File: src/rtl/bus_arbiter16_pkg.sv
// Shared encodings for the two-requester bus arbiter: FSM states and MUX16 select values.
package bus_arbiter16_pkg;

  typedef enum logic [1:0] {
    IDLE  = 2'b00,
    OWN_A = 2'b01,
    OWN_B = 2'b10
  } state_t;

  localparam logic SEL_A = 1'b0;
  localparam logic SEL_B = 1'b1;

  // Ownership state that corresponds to a select/priority side.
  function automatic state_t grant_state(input logic side);
    return (side == SEL_B) ? OWN_B : OWN_A;
  endfunction

endpackage

File: src/rtl/bus_arbiter16_mux16.sv
// 16-bit two-way bus multiplexer: sel=0 routes a, sel=1 routes b. Purely combinational.
module bus_arbiter16_mux16 (
  input  logic        sel,
  input  logic [15:0] a,
  input  logic [15:0] b,
  output logic [15:0] out
);

  assign out = sel ? b : a;

endmodule

File: src/rtl/bus_arbiter16.sv
// Round-robin arbiter for two requesters sharing one 16-bit bus; grant/sel registered, first beat 1 cycle after req.
// Backpressure: ready=0 freezes state, beat count and grant while valid holds.
module bus_arbiter16
  import bus_arbiter16_pkg::*;
#(
  parameter int MAX_HOLD = 4,
  parameter int CNT_W    = 4
) (
  input  logic        clk,
  input  logic        reset,
  input  logic        req_a,
  input  logic [15:0] data_a,
  input  logic        last_a,
  input  logic        req_b,
  input  logic [15:0] data_b,
  input  logic        last_b,
  input  logic        ready,
  output logic        gnt_a,
  output logic        gnt_b,
  output logic        sel,
  output logic        valid,
  output logic [15:0] data_out
);

  state_t           state, state_nxt;
  logic [CNT_W-1:0] beat_cnt, cnt_nxt;
  logic             prio, prio_nxt;
  logic             own_side, own_req, own_last, oth_req;
  logic             beat, rel_beat, rel_wd;

  assign valid    = (gnt_a & req_a) | (gnt_b & req_b);
  assign beat     = valid & ready;

  assign own_side = (state == OWN_B) ? SEL_B : SEL_A;
  assign own_req  = own_side ? req_b  : req_a;
  assign own_last = own_side ? last_b : last_a;
  assign oth_req  = own_side ? req_a  : req_b;

  // Last beat and hold-limit beat collapse into a single release.
  assign rel_beat = beat & (own_last | (beat_cnt == CNT_W'(MAX_HOLD - 1)));
  assign rel_wd   = (state != IDLE) & ~own_req;

  always_comb begin
    state_nxt = state;
    cnt_nxt   = beat_cnt;
    prio_nxt  = prio;
    if (state == IDLE) begin
      if (req_a & req_b)
        state_nxt = grant_state(prio);
      else if (req_a)
        state_nxt = OWN_A;
      else if (req_b)
        state_nxt = OWN_B;
    end else if (rel_beat | rel_wd) begin
      cnt_nxt  = '0;
      prio_nxt = ~own_side;
      if (oth_req)
        state_nxt = grant_state(~own_side);
      else if (rel_beat & own_req)
        state_nxt = state;
      else
        state_nxt = IDLE;
    end else if (beat) begin
      cnt_nxt = beat_cnt + 1'b1;
    end
  end

  always_ff @(posedge clk or posedge reset) begin
    if (reset) begin
      state    <= IDLE;
      gnt_a    <= 1'b0;
      gnt_b    <= 1'b0;
      sel      <= SEL_A;
      beat_cnt <= '0;
      prio     <= SEL_A;
    end else begin
      state    <= state_nxt;
      gnt_a    <= (state_nxt == OWN_A);
      gnt_b    <= (state_nxt == OWN_B);
      if (state_nxt != IDLE)
        sel <= (state_nxt == OWN_B) ? SEL_B : SEL_A;
      beat_cnt <= cnt_nxt;
      prio     <= prio_nxt;
    end
  end

  bus_arbiter16_mux16 u_mux (
    .sel (sel),
    .a   (data_a),
    .b   (data_b),
    .out (data_out)
  );

endmodule

File: config.mk
export PLATFORM = ihp-sg13g2
export DESIGN_NAME = bus_arbiter16
export DESIGN_NICKNAME = d
export VERILOG_FILES = /design/src/rtl/bus_arbiter16_pkg.sv /design/src/rtl/bus_arbiter16_mux16.sv /design/src/rtl/bus_arbiter16.sv
export SDC_FILE = /design/constraint.sdc
export NUM_CORES = 1
export LEC_CHECK = 0
export BUFFER_PORTS_ARGS = -buffer_cell sg13g2_buf_4
export CORE_AREA = 30 30 93 96
export DETAILED_ROUTE_END_ITERATION = 8
export DIE_AREA = 0 0 123 126
export PLACE_DENSITY = 0.76
export REMOVE_ABC_BUFFERS = 1
export SLEW_MARGIN = 25
export SYNTH_ARGS = -nofsm -noshare
export SYNTH_HDL_FRONTEND = slang
export SYNTH_SLANG_ARGS = --single-unit
export TNS_END_PERCENT = 10
File: constraint.sdc
create_clock -name clk -period 1.3 [get_ports clk]
set_input_delay 0.26 -clock clk [delete_from_list [all_inputs] [get_ports clk]]
set_output_delay 0.26 -clock clk [all_outputs]
set_load 0.01 [all_outputs]
==> impl_metrics.csv <==
group,metric,value,unit
placed_design,place_ws,112.1,ps
yosys,yosysTopAreaCell,"dfrbpq_1",
floorplan,rows,17,
floorplan,die_h,126,um
cts,cts_resized,0,
floorplan,die_x,123,um
yosys,synth.avg_cell_area,15.18,sq um
routing,num_vias,898,
routing,metal2_length,3602,um
cts,cts-htree-levels,1,
timing,max_slew_margin,86.33,%
routing,ant_nets,0,
cells_and_area,nets,200,
worst_hold_path,whs_path_depth,2,
placed_design,finalWeightedCongestion,0.4991,
cts,root_buffer,"buf_2",
routing,wl,4994,um
worst_setup_path,worstReg2RegEnd,"sel",
yosys,synth_top_area_share,33.62,%
worst_hold_path,hp-start,"req_b",
yosys,ys_warn_count,1,
floorplan,initial_core_util,36.33,%
cts,cts-root-to-sink-buffers,2,
routing,dr.pass1.iters,4,
timing,rsz0062_at_grt,"no",
floorplan,io_pins,59,
worst_hold_path,holdPathEnd,"gnt_a",
worst_setup_path,rrSetupSlack,80,ps
timing,fmax,0.8223,GHz
cells_and_area,antenna_cells,0,
yosys,synth_seq_cells,10,
routing,drt_iter0_markers,109,
cts,cts_tree,"done",
timing,setup_slack,83.89,ps
worst_setup_path,worstPathRequired,1340,ps
cells_and_area,final_util,57.01,%
yosys,postSynthCellCount,96,
routing,vias_per_cell,5.648,
cts,cts_num_sinks,10,
grt,grt_usage,4.330,%
cells_and_area,area_delta_synth_final,56.91,%
routing,metal3_length,1310,um
floorplan,core-area,4010,sq um
yosys,synth_area_leaders,"dfrbpq_1 (34%), mux2_1 (21%), o21ai_1 (6.8%)",
timing,finalCritPeriodShare,93.55,%
floorplan,tap_cells,0,
worst_setup_path,worstSetupEndpointType,"flop",
yosys,synth-main-ff-cell,"dfrbpq_1",
grt,antenna_found_initial,0,
cts,clock_latency,160,ps
cts,cts_hold_buf,0,
cells_and_area,nFillCells,242,
grt,overflow,0,
routing,wl_metal4,81,um
grt,grt_pass1_vias,904,
timing,tightest_slew,342.8,ps
timing,hold_violations,0,
power,vdd_drop_max,2.658,mV
worst_setup_path,arrival,1260,ps
worst_setup_path,criticalPathCategory,"reg2reg",
worst_setup_path,start_kind,"flop",
grt,grt_max_degree,9,
yosys,synth_area,1457,sq um
timing,setup_viol,0,
status,outcome,"finished clean",
timing,fin_crit,1216,ps
timing,final_max_slew_viol_count,0,
worst_setup_path,r2r_start,"state[1]",
cts,cts_made_buffers,3,
timing,finalSetupTns,0,ps
power,cellLeakagePower,124.1,nW
routing,route.detailed.drc,0,
flow_run,maxCapViolations,0,
timing,drv_fanout,0,
worst_setup_path,critical-path-slowest-cell,"dfrbpq_1",
placed_design,io_buffer_count,58,
cells_and_area,drive_gt1_share,40.88,%
timing,finalClockSkew,3.984,ps
worst_setup_path,worstRegToRegCells,6,
worst_setup_path,worst_path_largest_cell_delay,280,ps
cts,postCtsSetupRepairBufs,0,
worst_hold_path,hold_path.class,"in2reg",
cts,clk_pin_slew,50,ps
placed_design,hpwl,4444,um
worst_setup_path,path_cells,"nand2b_2, mux2_1, o21ai_1, buf_1, mux2_2, nand3_1",
yosys,ys_seq_area_share,33.62,%
floorplan,dieArea,15500,sq um
yosys,ys_types,24,
routing,wire_per_inst,31.41,um
worst_setup_path,critPathMaxFanout,7,
grt,grt_pass1_wl,7063,um
power,p_per_area,533.4,nW/um^2
worst max-delay path: cells and delay by family (launching register included):
family / cells / cell delay [ps]
buf+inv: 1 / 180
mux: 2 / 360
flops: 1 / 280
simple gates: 2 / 140
compound gates: 1 / 140
flip-flops by register name, summed over array words and instances (netlist names):
| register | cells |
|---|---|
| state | 2 |
| prio | 1 |
| gnt_b | 1 |
| beat_cnt | 4 |
| sel | 1 |
| gnt_a | 1 |
routing by layer:
metal   global-route usage [%]  part of all wire [%]  vias to the layer above
Metal1                       -                     -                      472
Metal5                       0                     0                        -
Metal3                   4.367                    26                       26
Metal2                   14.28                    72                      400
Metal4                       0                   1.6                        0
synth_stat cells (3+ instances only):
cell type / instances
nor3_1: 4
o21ai_1: 11
dfrbpq_1: 10
a21o_1: 3
nand3_1: 7
nand2_1: 7
a21oi_1: 4
buf_1: 3
mux2_1: 17
inv_1: 10
nor2_1: 4
per-stage QoR:
step           cell area, sq um  hold slack (ps)  instances  power [mW]
5_1_grt                    2286            277.4        159       1.285
6_report                   2286            290.1        159       1.219
3_3_place_gp               2259            317.7        156       1.104
3_5_place_dp               2259            313.5        156       1.118
2_1_floorplan              1366            284.3         91      0.8520
4_1_cts                    2286            283.0        159       1.226
power breakdown:
part | total (mW) | internal [mW] | switching [mW]
clock network | 0.110 | 0.0459 | 0.0637
logic | 0.526 | 0.304 | 0.222
registers | 0.584 | 0.528 | 0.0551
total | 1.22 | 0.879 | 0.341
worst max-delay path by stage:
stage	startpoint	endpoint	cells after the start
floorplan	state[0]	sel	5
global placement	req_a	gnt_a	7
detailed placement	state[1]	sel	6
finish	state[1]	sel	6
CTS	state[1]	sel	6
global route	state[1]	sel	6
final cells by class:
type | count | area, sq um | area share, %
Timing Repair Buffer | 65 | 892.7 | 39.05
Multi-Input combinational cell | 71 | 821.9 | 35.95
Inverter | 10 | 54.43 | 2.381
Clock buffer | 3 | 27.22 | 1.190
Sequential cell | 10 | 489.9 | 21.43
cells by family after synthesis:
family,Yosys count,share of synthesized area (%)
mux,18,22.54
compound gates,20,13.70
simple gates,33,20.17
buf+inv,15,9.963
flops,10,33.62
layout by cell type, fill, tap and decap left out, drive strengths merged:
cell type	instances
buf	68
mux2	18
o21ai	11
inv	10
dfrbpq	10
nand2	7
nand3	7
nor3	4
nor2	4
a21oi	4
a21o	3
nand2b	3
or2	3
nor4	2
a22oi	1
nor2b	1
nand4	1
a221oi	1
and2	1
Note: power is estimated with default switching activity, not from simulation.
